File: src/rtl/mult_div_sequencer.sv
// mult_div_sequencer: iterative radix-2 shift-add multiply / restoring divide sharing one adder.
// Optional MULT_DIV_EARLY_TERM_EN: multiply leaves ITER once the remaining multiplier bits are zero.
module mult_div_sequencer #(
    parameter int DATA_WIDTH = 32,
    parameter int CNT_WIDTH  = 6
) (
    input  logic                  CLK,
    input  logic                  RST,
    input  logic                  mult_start,
    input  logic                  div_start,
    input  logic                  signed_op,
    input  logic [DATA_WIDTH-1:0] Op_A,
    input  logic [DATA_WIDTH-1:0] Op_B,
    output logic                  busy,
    output logic                  mult_div_done,
    output logic                  div_by_zero,
    output logic [DATA_WIDTH-1:0] hi_out,
    output logic [DATA_WIDTH-1:0] lo_out
);
    localparam int DW = DATA_WIDTH;
    localparam logic [CNT_WIDTH-1:0] LAST = CNT_WIDTH'(DW - 1);

    typedef enum logic [2:0] {IDLE, PREP, ITER, FIX, DONE} state_t;

    state_t state, state_nx;
    logic start, is_div, sign_q, sign_r, dz, last, skip;
    logic [CNT_WIDTH-1:0] count;
    logic [DW-1:0] acc, mq, md, mag_a, mag_b, raw_a, div_q, div_r;
    logic [DW:0] sh, op_x, op_y, sum;
    logic [2*DW-1:0] prod, prod_fix;

    assign start = mult_start | div_start;
    assign mag_a = (signed_op && Op_A[DW-1]) ? -Op_A : Op_A;
    assign mag_b = (signed_op && Op_B[DW-1]) ? -Op_B : Op_B;

    // acc is the product high half / partial remainder; mq the multiplier / quotient
    assign sh   = {acc, mq[DW-1]};
    assign op_x = is_div ? sh : {1'b0, acc};
    assign op_y = is_div ? ~{1'b0, md} : {1'b0, mq[0] ? md : {DW{1'b0}}};
    assign sum  = op_x + op_y + {{DW{1'b0}}, is_div};

    // sign_r is only set in signed mode, so negating the stored magnitude recovers the raw dividend
    assign raw_a    = sign_r ? -mq : mq;
    assign div_q    = sign_q ? -mq : mq;
    assign div_r    = sign_r ? -acc : acc;
    assign prod_fix = sign_q ? -prod : prod;

`ifdef MULT_DIV_EARLY_TERM_EN
    logic [DW-1:0] mb;
    assign last = count == LAST || (!is_div && (mb >> 1) == '0);
    assign skip = is_div ? md == '0 : mq == '0;
    assign prod = {acc, mq} >> (CNT_WIDTH'(DW) - count);
`else
    assign last = count == LAST;
    assign skip = is_div && md == '0;
    assign prod = {acc, mq};
`endif

    assign busy          = state != IDLE;
    assign mult_div_done = state == DONE;
    assign div_by_zero   = state == DONE && dz;

    // state register
    always_ff @(posedge CLK) begin
        if (RST) state <= IDLE;
        else     state <= state_nx;
    end

    // next-state sequencing
    always_comb begin
        state_nx = state;
        unique case (state)
            IDLE:    state_nx = start ? PREP : IDLE;
            PREP:    state_nx = skip ? FIX : ITER;
            ITER:    state_nx = last ? FIX : ITER;
            FIX:     state_nx = DONE;
            DONE:    state_nx = IDLE;
            default: state_nx = IDLE;
        endcase
    end

    // operand latch, iteration datapath and result load
    always_ff @(posedge CLK) begin
        if (RST) begin
            acc    <= '0;
            mq     <= '0;
            md     <= '0;
            count  <= '0;
            is_div <= 1'b0;
            sign_q <= 1'b0;
            sign_r <= 1'b0;
            dz     <= 1'b0;
            hi_out <= '0;
            lo_out <= '0;
`ifdef MULT_DIV_EARLY_TERM_EN
            mb     <= '0;
`endif
        end else begin
            unique case (state)
                IDLE: if (start) begin
                    is_div <= !mult_start;
                    md     <= mult_start ? mag_a : mag_b;
                    mq     <= mult_start ? mag_b : mag_a;
                    sign_q <= signed_op & (Op_A[DW-1] ^ Op_B[DW-1]);
                    sign_r <= signed_op & Op_A[DW-1];
`ifdef MULT_DIV_EARLY_TERM_EN
                    mb     <= mag_b;
`endif
                end
                PREP: begin
                    acc   <= '0;
                    count <= '0;
                    dz    <= is_div && md == '0;
                end
                ITER: begin
                    count <= count + 1'b1;
                    acc   <= is_div ? (sum[DW] ? sh[DW-1:0] : sum[DW-1:0]) : sum[DW:1];
                    mq    <= is_div ? {mq[DW-2:0], !sum[DW]} : {sum[0], mq[DW-1:1]};
`ifdef MULT_DIV_EARLY_TERM_EN
                    mb    <= mb >> 1;
`endif
                end
                FIX: {hi_out, lo_out} <= dz ? {raw_a, {DW{1'b1}}} : is_div ? {div_r, div_q} : prod_fix;
                default: ;
            endcase
        end
    end
endmodule

File: config.mk
export PLATFORM = ihp-sg13g2
export DESIGN_NAME = mult_div_sequencer
export DESIGN_NICKNAME = d
export VERILOG_FILES = /design/src/rtl/mult_div_sequencer.sv
export SDC_FILE = /design/constraint.sdc
export NUM_CORES = 1
export LEC_CHECK = 0
export BUFFER_PORTS_ARGS = -buffer_cell sg13g2_buf_2
export CAP_MARGIN = 20
export CORE_ASPECT_RATIO = 1.4
export CORE_UTILIZATION = 67
export DETAILED_ROUTE_END_ITERATION = 10
export PLACE_DENSITY = 0.88
export SLEW_MARGIN = 10
export SYNTH_ARGS = -nofsm -noshare
export SYNTH_HDL_FRONTEND = slang
export SYNTH_SLANG_ARGS = --single-unit
File: constraint.sdc
create_clock -name CLK -period 5.3 [get_ports CLK]
set_clock_uncertainty 0.05 [all_clocks]
set_input_delay 0.53 -clock CLK [delete_from_list [all_inputs] [get_ports CLK]]
set_output_delay 0.53 -clock CLK [all_outputs]
set_load 0.02 [all_outputs]
* Yosys cells after proc, flatten, opt, wreduce, memory -nomap -nowiden
Index checks and enable logic that the tools add are counted.
Operators by class: shift operators 0, divide/modulo/power cells 0, add/sub/neg operators 8, order comparisons 0, equal/unequal tests 6, muxes and demuxes 24, bitwise operators 5, multipliers 0, reduce and logical (&&, ||, !) cells 13
Operator list (count):
- $mux W32 | 12
- $mux W64 | 3
- $neg A32 Y32 | 4
- $pmux W32 S2 | 2
- $mux W33 | 2
- $neg A64 Y64 | 1
- $add A33 B1 Y33 | 1
- $add A33 B33 Y33 | 1
- $not A32 Y33 | 1
- $logic_not A32 Y1 | 1
- $pmux W3 S4 | 1
- $pmux W6 S2 | 1
- $add A6 B1 Y6 const B | 1
- $eq A3 B2 Y1 const B | 2
- $eq A6 B5 Y1 const B | 1
- $logic_and A1 B1 Y1 | 4
- $reduce_and A2 Y1 | 2
- $reduce_bool A2 Y1 | 2
- $eq A3 B1 Y1 const B | 1
- $eq A3 B3 Y1 const B | 1
- $logic_not A3 Y1 | 1
- $mux W1 | 3
- $reduce_bool A3 Y1 | 1
- $and A1 B1 Y1 | 2
- 4 further kinds | 5
Word-level totals: input port bits 69, output and inout bits 67, latch bits 0, ROM bits 0, memories kept 0, register bits 173, word-level logic and storage cells 67, RAM bits 0

* Depth between registers and ports, before layout
Gate-level depths: netlist (run 1).
word-level depth 7, mapped depth 20, mapped depth without buffers 11

* Worst setup path after synthesis (run 1)
Ideal clock, no wire load.
path type input port to flip-flop, start input port Op_B[1], end register md[31], setup time 0.126 ns, path buffers 5, stages on the path 16, arrival 2.231 ns, slack 2.893 ns, data required time 5.124 ns, cells stage by stage buf_4 -> nor4_2 -> and4_1 -> buf_2 -> and4_1 -> buf_1 -> nand4_1 -> buf_2 -> nor4_2 -> and3_1 -> buf_1 -> nand2_1 -> o21ai_1 -> and2_1 -> a22oi_1 -> a21oi_1
Between the ends: cells in the longest elaborated chain, start to end 3
RTL lines:
- start: declaration | line 13 | input logic [DATA_WIDTH-1:0] Op_B,
- $neg A32 Y32 | line 34 | assign mag_b = (signed_op && Op_B[DW-1]) ? -Op_B : Op_B;
- $mux W32 | line 34
- $mux W32 | line 102 | md <= mult_start ? mag_a : mag_b;
- end signal: assignment | line 102
- end: declaration | line 28 | logic [DW-1:0] acc, mq, md, mag_a, mag_b, raw_a, div_q, div_r;
Every way passes these cells. A chain may end at the register's enable or synchronous reset.

* Worst setup path in the final report (run 1)
start register is_div, end register acc[10]
Between the ends: cells in the longest elaborated chain, start to end 6, elaborated cells between the ends (all ways) 7, those cells by class 2 x add/sub; 5 x mux
RTL lines:
- start: declaration | line 26 | logic start, is_div, sign_q, sign_r, dz, last, skip;
- start signal: assignment | line 101 | is_div <= !mult_start;
- $mux W33 (on tied branches) | line 38, 39
- $add A33 B33 Y33 | line 40 | assign sum = op_x + op_y + {{DW{1'b0}}, is_div};
- $add A33 B1 Y33 | line 40
- $mux W32 | line 117 | acc <= is_div ? (sum[DW] ? sh[DW-1:0] : sum[DW-1:0]) : sum[DW:1];
- $mux W32 * | line 117
- $pmux W32 S2 * | line 99 | unique case (state)
- end signal: assignment | line 117
- end: declaration | line 28
Every way passes the cells marked *; elsewhere a longest branch is shown, timed or not.

==> insert_results.sql, run 1 <==
INSERT INTO impl_metrics (metric_group, metric, value, unit) VALUES
('status', 'status', 'finished, violations left', ''),
('status', 'violations', 'max-fanout violations', ''),
('cts', 'cts_tree', 'done', ''),
('synthesis', 'synth_top_area_cell', 'sg13g2_dfrbpq_1', ''),
('min_path', 'holdCritPathClass', 'reg2reg', ''),
('global_routing', 'vias_in_the_first_global_route', '16433', ''),
('die', 'fp.dieH', '281.8', 'um'),
('finish', 'final_cells', '2559', ''),
('synthesis', 'synth_comb_area_leader', 'simple AND/OR/NAND/NOR gates', ''),
('cts', 'clk_pin_slew_worst_paths', '30', 'ps'),
('critical_path', 'rr_startpoint', 'is_div', ''),
('timing', 'hold_viol', '0', ''),
('job', 'cap_violations', '0', ''),
('global_routing', 'antenna_found_initial', '0', ''),
('placement', 'place_ws', '1866', 'ps'),
('cts', 'clock_tree.buffer_depth', '3', ''),
('critical_path', 'worstPathRequired', '5500', 'ps'),
('synthesis', 'synth_top_flop_cell', 'sg13g2_dfrbpq_1', ''),
('timing', 'max_slew.worst_pin.slew', '578.8', 'ps'),
('synthesis', 'number_of_distinct_library_cells_after_synthesis', '38', ''),
('cts', 'worstSkewPairLatency', '390', 'ps'),
('drt', 'dr.pass1.iters', '5', ''),
('timing', 'final.setup.worst_slack', '1704', 'ps'),
('synthesis', 'synthesis.area_per_instance', '12.73', 'sq um'),
('drt', 'drtIter0Drc', '2110', ''),
('synthesis', 'synth-seq-cells', '173', ''),
('die', 'die_area', '59550', 'sq um'),
('synthesis', 'synth_warnings', '1', ''),
('cts', 'cts_resized', '0', ''),
('critical_path', 'timing.critical_path.fanout_max', '8', ''),
('synthesis', 'synth_simple_gate_area_share', '24.42', '%'),
('timing', 'final_min_period_over_clock_period', '67.85', '%'),
('drt', 'dr_total_vias', '17926', ''),
('synthesis', 'synth.cell_area', '29150', 'sq um'),
('cts', 'clockRootBuffer', 'sg13g2_buf_8', ''),
('synthesis', 'synth_seq_area_share', '29.07', '%'),
('drt', 'routedWlPerCell', '30.06', 'um'),
('timing', 'drv_fanout', '1', ''),
('synthesis', 'synth_xor_area_share', '11.10', '%'),
('placement', 'dpl.hpwl', '62380', 'um'),
('timing', 'worst_hold_slack_across_all_endpoints', '247.5', 'ps'),
('cts', 'clkSinkCount', '173', ''),
('timing', 'max-slew-margin-rel', '76.92', '%'),
('finish', 'layout-drive-gt1-share', '7.972', '%'),
('power', 'cellPowerDensity', '143.6', 'nW/um^2'),
('finish', 'areaGrowthSynthToFinish', '9.553', '%'),
('timing', 'finalSetupViolCount', '0', ''),
('drt', 'routed_via_density', '7.005', ''),
('cts', 'holdBufCountCts', '0', ''),
('timing', 'rsz0062_at_grt', 'no', ''),
('die', 'io_pins', '136', ''),
('placement', 'numPlacedInstances', '2497', ''),
('finish', 'post-route-util', '75.15', '%'),
('die', 'n_tap_cell', '0', ''),
('drt', 'drt-total-wl', '76930', 'um'),
('power', 'cellLeakagePower', '844.4', 'nW'),
('die', 'core-area', '42500', 'sq um'),
('timing', 'final.min_clock_period', '3596', 'ps'),
('min_path', 'worstHoldStart', 'hi_out[27]', ''),
('critical_path', 'cp_data_arrival_time', '3800', 'ps'),
('timing', 'max_slew_vio_count', '0', ''),
('power', 'irDropWorstVdd', '3189', 'uV'),
('synthesis', 'synth_compound_gate_area_share', '21.75', '%'),
('drt', 'antenna_left', '0', ''),
('die', 'rows', '64', ''),
('synthesis', 'post_synth_inst_count', '2291', ''),
('synthesis', 'synthMuxAreaShare', '2.863', '%'),
('global_routing', 'grtUsageTotal', '16.80', '%'),
('timing', 'fin_setup_tns', '0', 'ps'),
('drt', 'drt_drc_violations_left', '0', ''),
('die', 'initial_core_util', '68.60', '%');
worst max-delay path, stage by stage (launching register included):
cell	delay, ps
sg13g2_dfrbpq_1	220
sg13g2_buf_1	160
sg13g2_buf_1	180
sg13g2_buf_1	180
sg13g2_nor2_1	70
sg13g2_o21ai_1	50
sg13g2_nand4_1	340
sg13g2_nor4_2	330
sg13g2_nand2_2	130
sg13g2_nand3_1	110
sg13g2_nand3_1	210
sg13g2_a221oi_1	410
sg13g2_nor2_1	160
sg13g2_buf_1	200
sg13g2_buf_1	180
sg13g2_buf_1	200
sg13g2_mux2_1	160
sg13g2_a21o_1	120
where the power goes:
group          switching [mW]  internal [mW]
logic                   0.747          0.419
registers               0.130           1.93
clock network           0.460          0.904
per-stage QoR:
stage,total power [mW],cell area [sq um]
6_report,4.587,31940
2_1_floorplan,2.896,30400
3_3_place_gp,3.151,30360
5_1_grt,4.747,31940
3_5_place_dp,3.187,30360
4_1_cts,4.543,31940
final timing paths:
| check | to | slack (ps) | depth (start not counted) |
|---|---|---|---|
| worst max-delay path | acc[10] | 1700 | 17 |
| worst min-delay path | hi_out[27] | 250 | 2 |
| worst max register to register | acc[10] | 1700 | 17 |
| worst min register to register | hi_out[27] | 250 | 2 |
cells by family (layout without fill, tap and decap cells):
logic type	Yosys count	in the layout
AND/OR/NAND/NOR	825	825
AO/OA/AOI/OAI	644	644
buffers and inverters	379	475
XOR/XNOR	223	223
flip-flops	173	173
multiplexers	46	46
other	1	173
metal layers:
layer	part of all wire (%)	wire length (um)	vias up	GRT usage [%]
Metal4	18	13700	43	5.731
Metal3	38	29340	1535	22.32
Metal5	0.31	242	-	0
Metal2	44	33650	8136	41.86
Metal1	-	-	8212	-
layout make-up:
cell class                      count  area [sq um]  area share (%)
Inverter                           80         437.3           1.369
Tie cell                          173          1256           3.931
Sequential cell                   173          8475           26.54
Clock buffer                       49          1504           4.709
Multi-Input combinational cell   1738         17530           54.90
Timing Repair Buffer              333          2662           8.334
Clock inverter                     13         70.76          0.2216
cell usage in the layout (no fill, tap or decap), drive strengths merged, types with 73 or more instances in the layout:
cell | netlist | final
a21oi | 241 | 241
a22oi | 89 | 89
buf | 299 | 382
dfrbpq | 173 | 173
inv | 80 | 93
nand2 | 247 | 247
nor2 | 161 | 161
nor3 | 73 | 73
o21ai | 241 | 241
tiehi | 1 | 173
xnor2 | 141 | 141
xor2 | 82 | 82
sequential cells by signal, summed over array words and instances (netlist names):
register  flops
acc          32
count         6
dz            1
hi_out       32
is_div        1
lo_out       32
md           32
mq           32
sign_q        1
sign_r        1
state         3
Yosys cell counts (all sizes together), types with 6 or more instances:
master,n
a22oi,89
and4,6
or2,23
xnor2,141
and3,16
nand4,14
nor2b,65
nor3,73
o21ai,241
a221oi,42
nand2b,51
or3,7
nand3,51
and2,65
buf,299
nand2,247
a21oi,241
nor4,32
inv,80
mux2,46
dfrbpq,173
nand3b,12
nor2,161
a21o,31
xor2,82
Note: power is estimated with default switching activity, not from simulation.
==> run 2, diff against run 1 <==
--- a/config.mk
+++ b/config.mk
@@ -8,9 +8,9 @@
 export BUFFER_PORTS_ARGS = -buffer_cell sg13g2_buf_2
 export CAP_MARGIN = 20
 export CORE_ASPECT_RATIO = 1.4
-export CORE_UTILIZATION = 67
+export CORE_UTILIZATION = 57
 export DETAILED_ROUTE_END_ITERATION = 10
-export PLACE_DENSITY = 0.88
+export PLACE_DENSITY = 0.8
 export SLEW_MARGIN = 10
 export SYNTH_ARGS = -nofsm -noshare
 export SYNTH_HDL_FRONTEND = slang
==> constraint.sdc (replaced) <==
create_clock -name CLK -period 3.1 [get_ports CLK]
set_clock_uncertainty 0.05 [all_clocks]
set_input_delay 0.31 -clock CLK [delete_from_list [all_inputs] [get_ports CLK]]
set_output_delay 0.31 -clock CLK [all_outputs]
set_load 0.02 [all_outputs]
==> insert_results.sql, run 2 (synthesis gave the netlist of run 1 again) <==
INSERT INTO impl_metrics (metric_group, metric, value, unit) VALUES
('status', 'violations', 'max-fanout violations', ''),
('timing', 'rsz0062_at_grt', 'no', ''),
('die', 'io_pins', '136', ''),
('die', 'initial_core_util', '57.82', '%'),
('drt', 'dr.pass1.iters', '5', ''),
('power', 'cellPowerDensity', '244.5', 'nW/um^2'),
('timing', 'hold_viol', '0', ''),
('cts', 'worstSkewPairLatency', '380', 'ps'),
('global_routing', 'globalRouteOverflowTotal', '0', ''),
('cts', 'htreeDepth', '5', ''),
('finish', 'final_net_count', '2627', ''),
('timing', 'final.setup.worst_slack', '235.1', 'ps'),
('global_routing', 'grt_first_pass_wirelength', '115700', 'um'),
('placement', 'finalWeightedCongestion', '0.6070', ''),
('timing', 'max_slew.worst_pin.slew', '839.2', 'ps'),
('drt', 'antenna_left', '0', ''),
('job', 'cap_violations', '0', ''),
('timing', 'max-slew-margin-rel', '66.53', '%'),
('die', 'die-width', '226.1', 'um'),
('global_routing', 'antenna_found_initial', '0', ''),
('cts', 'clkSinkCount', '173', ''),
('critical_path', 'critPathKind', 'reg2reg', ''),
('die', 'rows', '70', ''),
('cts', 'clock_tree.buffer_depth', '3', ''),
('critical_path', 'worstSetupEndpointType', 'flip-flop', ''),
('power', 'irDropWorstVdd', '4934', 'uV'),
('timing', 'achievable-frequency', '349.0', 'MHz'),
('finish', 'final_common_cell', 'sg13g2_nand2_1', ''),
('cts', 'number_of_buffers_created_by_cts', '49', ''),
('timing', 'finalSetupViolCount', '0', ''),
('drt', 'dr_total_vias', '17613', ''),
('drt', 'drt-total-wl', '77690', 'um'),
('placement', 'port-buffer-count', '135', ''),
('die', 'fp.dieH', '302.6', 'um'),
('power', 'cellLeakagePower', '1306', 'nW'),
('finish', 'areaGrowthSynthToFinish', '9.939', '%'),
('die', 'core-area', '50420', 'sq um'),
('critical_path', 'cp_data_arrival_time', '3070', 'ps'),
('global_routing', 'vias_in_the_first_global_route', '16211', ''),
('timing', 'drv_fanout', '1', ''),
('critical_path', 'reg2reg_setup_slack', '240', 'ps'),
('finish', 'number_of_diodes_added_for_antenna_fixing', '0', ''),
('finish', 'final.fill_count', '2692', ''),
('critical_path', 'timing.critical_path.fanout_max', '8', ''),
('timing', 'final.min_clock_period', '2865', 'ps'),
('cts', 'clockRootBuffer', 'sg13g2_buf_8', ''),
('finish', 'layout-drive-gt1-share', '8.447', '%'),
('drt', 'drt_drc_violations_left', '0', ''),
('placement', 'dpl.hpwl', '63360', 'um'),
('die', 'die_area', '68430', 'sq um'),
('timing', 'final_min_period_over_clock_period', '92.42', '%'),
('drt', 'routedWlPerCell', '30.24', 'um'),
('critical_path', 'worstSetupStartpointType', 'flip-flop', ''),
('timing', 'fin_setup_tns', '0', 'ps'),
('cts', 'cts_tree', 'done', ''),
('critical_path', 'worstPathRequired', '3310', 'ps'),
('die', 'n_tap_cell', '0', ''),
('finish', 'layout.cells.most_common_list', '243 x sg13g2_nand2_1, 241 x sg13g2_a21oi_1, 241 x sg13g2_o21ai_1, 196 x sg13g2_buf_1', ''),
('cts', 'cts_setup_buffers', '0', ''),
('status', 'status', 'finished, violations left', ''),
('min_path', 'holdCritPathClass', 'in2reg', ''),
('cts', 'clk_pin_slew_worst_paths', '30', 'ps'),
('timing', 'max_slew_vio_count', '0', ''),
('drt', 'routed_via_density', '6.856', ''),
('placement', 'place_ws', '279.3', 'ps'),
('global_routing', 'grt_start_max_net_pins', '17', ''),
('drt', 'drtIter0Drc', '1830', ''),
('global_routing', 'grtUsageTotal', '14.60', '%');
## run 2: changes by cell type in the layout (fill, tap and decap cells not counted)
cell	before	now
sg13g2_nor2_1	161	160
sg13g2_buf_8	33	34
sg13g2_nor2_2	0	1
sg13g2_buf_1	198	196
sg13g2_buf_2	135	146
## run 2: layer usage
layer   up-vias  global-route usage [%]  wire [um]
Metal1     8227                       -          -
Metal2     8042                   36.28      35340
Metal3     1311                   20.34      30650
Metal4       33                   3.736      11490
Metal5        -                       0        207
## run 2: timing repair
action,in CTS,in global routing
hold buffers,0,0
gates resized for setup,0,1
setup endpoints to repair,0,2
## run 2: worst max-delay path, cell delays in order (launching register included)
cell and delay [ps]:
sg13g2_dfrbpq_1 260, sg13g2_buf_2 160, sg13g2_buf_1 150, sg13g2_buf_1 180, sg13g2_a21o_1 190, sg13g2_o21ai_1 110
sg13g2_and3_1 110, sg13g2_a22oi_1 140, sg13g2_and3_1 160, sg13g2_nand3_1 230, sg13g2_a21o_1 230, sg13g2_nor2_2 160
sg13g2_buf_1 260, sg13g2_mux2_1 220, sg13g2_a21o_1 120
## run 2: cell type report
class / instances / area [sq um] / share of cell area [%]
Sequential cell: 173 / 8475 / 26.44
Timing Repair Buffer: 343 / 2771 / 8.644
Inverter: 80 / 437.3 / 1.364
Tie cell: 173 / 1256 / 3.917
Clock buffer: 49 / 1504 / 4.693
Multi-Input combinational cell: 1738 / 17540 / 54.72
Clock inverter: 13 / 70.76 / 0.2208
## run 2: final timing paths
kind,cells after the start,start,to
worst max-delay path,14,is_div,acc[8]
worst min-delay path,2,RST,dz
worst max register to register,14,is_div,acc[8]
worst min register to register,2,hi_out[26],hi_out[26]
## run 2: through the flow
step	instance area, sq um	utilization, %	instances	hold WS [ps]	power (mW)
finish	32050	63.57	2569	108.7	7.838
global route	32050	63.57	2569	79.34	8.124
CTS	32050	63.56	2569	71.67	7.783
detailed placement	30470	60.44	2507	229.9	5.460
global placement	30470	60.44	2507	225.3	5.409
floorplan	30400	-	2463	225.0	4.950
## run 2: report_power, final
part           total (mW)  switching (mW)  internal [mW]
Clock                2.33           0.783           1.54
Sequential           3.51           0.215           3.30
Combinational        2.00            1.28          0.723
==> run 3, diff against run 2 <==
--- a/config.mk
+++ b/config.mk
@@ -8,9 +8,10 @@
 export BUFFER_PORTS_ARGS = -buffer_cell sg13g2_buf_2
 export CAP_MARGIN = 20
 export CORE_ASPECT_RATIO = 1.4
-export CORE_UTILIZATION = 57
+export CORE_UTILIZATION = 67
 export DETAILED_ROUTE_END_ITERATION = 10
-export PLACE_DENSITY = 0.8
+export GPL_TIMING_DRIVEN = 0
+export PLACE_DENSITY = 0.88
 export SLEW_MARGIN = 10
 export SYNTH_ARGS = -nofsm -noshare
 export SYNTH_HDL_FRONTEND = slang
==> constraint.sdc (replaced) <==
create_clock -name CLK -period 3.6 [get_ports CLK]
set_clock_uncertainty 0.05 [all_clocks]
set_input_delay 0.36 -clock CLK [delete_from_list [all_inputs] [get_ports CLK]]
set_output_delay 0.36 -clock CLK [all_outputs]
set_load 0.02 [all_outputs]
==> insert_results.sql, run 3 (synthesis gave the netlist of run 1 again) <==
INSERT INTO impl_metrics (metric_group, metric, value, unit) VALUES
('cts', 'clkSinkCount', '173', ''),
('status', 'status', 'finished, violations left', ''),
('die', 'rows', '64', ''),
('min_path', 'holdCritPathClass', 'in2reg', ''),
('critical_path', 'timing.critical_path.buf_inv', '19', ''),
('timing', 'max_slew.worst_pin.slew', '427.7', 'ps'),
('power', 'cellLeakagePower', '730.4', 'nW'),
('critical_path', 'timing.critical_path.fanout_max', '8', ''),
('finish', 'layout.cells.most_common_list', '352 x sg13g2_buf_1, 243 x sg13g2_nand2_1, 241 x sg13g2_a21oi_1, 241 x sg13g2_o21ai_1, 176 x sg13g2_buf_2', ''),
('placement', 'dpl.hpwl', '73870', 'um'),
('placement', 'numPlacedInstances', '2729', ''),
('finish', 'number_of_diodes_added_for_antenna_fixing', '0', ''),
('critical_path', 'critical_path.cell_chain', 'buf_4 -> buf_4 -> buf_2 -> buf_4 -> buf_2 -> buf_4 -> buf_2 -> buf_2 -> buf_2 -> buf_2 -> buf_2 -> buf_2 -> buf_2 -> buf_2 -> buf_2 -> buf_2 -> buf_2 -> buf_2 -> buf_2 -> nand2_1 -> o21ai_1 -> o21ai_1 -> a221oi_1', ''),
('status', 'violations', 'max-fanout violations', ''),
('power', 'irDropWorstVdd', '6342', 'uV'),
('drt', 'routed_via_density', '6.932', ''),
('cts', 'htreeDepth', '5', ''),
('drt', 'drtIter0Drc', '2216', ''),
('power', 'internal', '4.934', 'mW'),
('finish', 'areaGrowthSynthToFinish', '17.16', '%'),
('die', 'io_pins', '136', ''),
('die', 'n_tap_cell', '0', ''),
('timing', 'achievable-frequency', '287.2', 'MHz'),
('power', 'seqPwrFrac', '40.6', '%'),
('job', 'cap_violations', '0', ''),
('placement', 'dpl-instance-area', '32550', 'sq um'),
('drt', 'drt_drc_violations_left', '0', ''),
('die', 'die_area', '59550', 'sq um'),
('global_routing', 'antenna_found_initial', '1', ''),
('finish', 'final_standard_cell_area_without_fillers', '34160', 'sq um'),
('drt', 'routedWlPerCell', '32.32', 'um'),
('power', 'combinationalPowerShare', '30.7', '%'),
('critical_path', 'critical-path-top-delay-family', 'buffers and inverters', ''),
('critical_path', 'cp_data_arrival_time', '3650', 'ps'),
('drt', 'antenna_left', '0', ''),
('timing', 'final_min_period_over_clock_period', '96.70', '%'),
('finish', 'final_cells', '2791', ''),
('finish', 'final_common_cell', 'sg13g2_buf_1', ''),
('finish', 'final_net_count', '2849', ''),
('global_routing', 'grt_first_pass_wirelength', '131600', 'um'),
('drt', 'drt-total-wl', '90210', 'um'),
('critical_path', 'worstPathRequired', '3770', 'ps'),
('cts', 'clk_pin_slew_worst_paths', '30', 'ps'),
('timing', 'final.min_clock_period', '3481', 'ps'),
('drt', 'dr_total_vias', '19346', ''),
('critical_path', 'critical-path-max-stage-delay', '180', 'ps'),
('timing', 'finalSetupViolCount', '0', ''),
('die', 'initial_core_util', '68.60', '%'),
('placement', 'place_ws', '-515.0', 'ps'),
('global_routing', 'grtUsageTotal', '19.61', '%'),
('placement', 'port-buffer-count', '119', ''),
('die', 'die-width', '211.3', 'um'),
('power', 'overall_power_consumption', '7.075', 'mW'),
('timing', 'rsz0062_at_grt', 'no', ''),
('timing', 'max_slew_vio_count', '0', ''),
('cts', 'number_of_buffers_created_by_cts', '49', ''),
('timing', 'drv_fanout', '1', ''),
('cts', 'clock_tree.buffer_depth', '3', ''),
('critical_path', 'critPathKind', 'reg2reg', ''),
('critical_path', 'worstSetupEndpointType', 'flip-flop', ''),
('cts', 'worstSkewPairLatency', '390', 'ps'),
('timing', 'final.setup.worst_slack', '118.7', 'ps'),
('global_routing', 'globalRouteOverflowTotal', '0', ''),
('power', 'switching_share', '30.25', '%'),
('global_routing', 'vias_in_the_first_global_route', '17711', ''),
('power', 'clkPwrFrac', '28.7', '%'),
('global_routing', 'grt_start_max_net_pins', '17', ''),
('critical_path', 'critical-path-slowest-cell', 'sg13g2_buf_2', ''),
('die', 'core-area', '42500', 'sq um'),
('finish', 'layout-drive-gt1-share', '10.10', '%'),
('cts', 'cts_tree', 'done', ''),
('die', 'fp.dieH', '281.8', 'um'),
('power', 'power_switching', '2.140', 'mW'),
('placement', 'finalWeightedCongestion', '0.6226', ''),
('cts', 'clockRootBuffer', 'sg13g2_buf_8', ''),
('timing', 'max-slew-margin-rel', '82.94', '%'),
('finish', 'post-route-util', '80.37', '%'),
('timing', 'hold_viol', '0', ''),
('critical_path', 'worstSetupStartpointType', 'flip-flop', ''),
('drt', 'dr.pass1.iters', '6', ''),
('critical_path', 'path_common_cell', 'sg13g2_buf_2', ''),
('power', 'cellPowerDensity', '207.1', 'nW/um^2');
[run 3: area by class of cell]
type / count / area [sq um]
Multi-Input combinational cell: 1738 / 17530
Sequential cell: 173 / 8475
Timing Repair Buffer: 266 / 2179
Fill cell: 1882 / 8343
Buffer: 299 / 2702
Inverter: 80 / 437.3
Tie cell: 173 / 1256
Clock inverter: 13 / 70.76
Clock buffer: 49 / 1504
[run 3: worst register-to-register path: cells and delay by family, from the launching register on]
family,cells,stage delay [ps]
compound gates,3,320
buf+inv,19,2690
flops,1,170
simple gates,1,80
[run 3: per-stage QoR]
stage / TNS [ps] / hold slack, ps
global placement: 0 / 227.4
finish: 0 / 140.8
detailed placement: -13200 / 238.2
floorplan: 0 / 225.0
global route: 0 / 136.4
CTS: 0 / 121.3
[run 3: path summary, 6_finish.rpt]
path         slack (ps)          to  depth (start not counted)  startpoint
min                 140       md[0]                          3     Op_A[0]
max reg2reg         120      mq[31]                         23      is_div
min reg2reg         250  hi_out[23]                          2  hi_out[23]
max                 120      mq[31]                         23      is_div
[run 3: power by group through the flow]
stage / Combinational [mW] / Sequential, mW / Clock, mW
floorplan: 1.36 / 2.90 / 0
finish: 2.17 / 2.87 / 2.03
detailed placement: 2.06 / 2.89 / 0
global placement: 1.91 / 2.89 / 0
CTS: 2.08 / 2.87 / 2.02
global route: 2.29 / 2.88 / 2.11
[run 3: routing by layer]
| layer | global-route usage (%) | vias to the layer above | part of all wire [%] | routed length, um |
|---|---|---|---|---|
| Metal4 | 7.353 | 92 | 21 | 18800 |
| Metal1 | - | 8680 | - | - |
| Metal2 | 46.85 | 8616 | 40 | 36070 |
| Metal5 | 0.4335 | - | 0.98 | 886 |
| Metal3 | 26.71 | 1958 | 38 | 34450 |
[run 3: what timing repair did]
item / 4_1_cts / 5_1_grt
hold buffers: 0 / 0
setup endpoints to repair: 52 / 37
pin swaps: 0 / 0
gates resized for setup: 12 / 7
setup buffers: 0 / 0
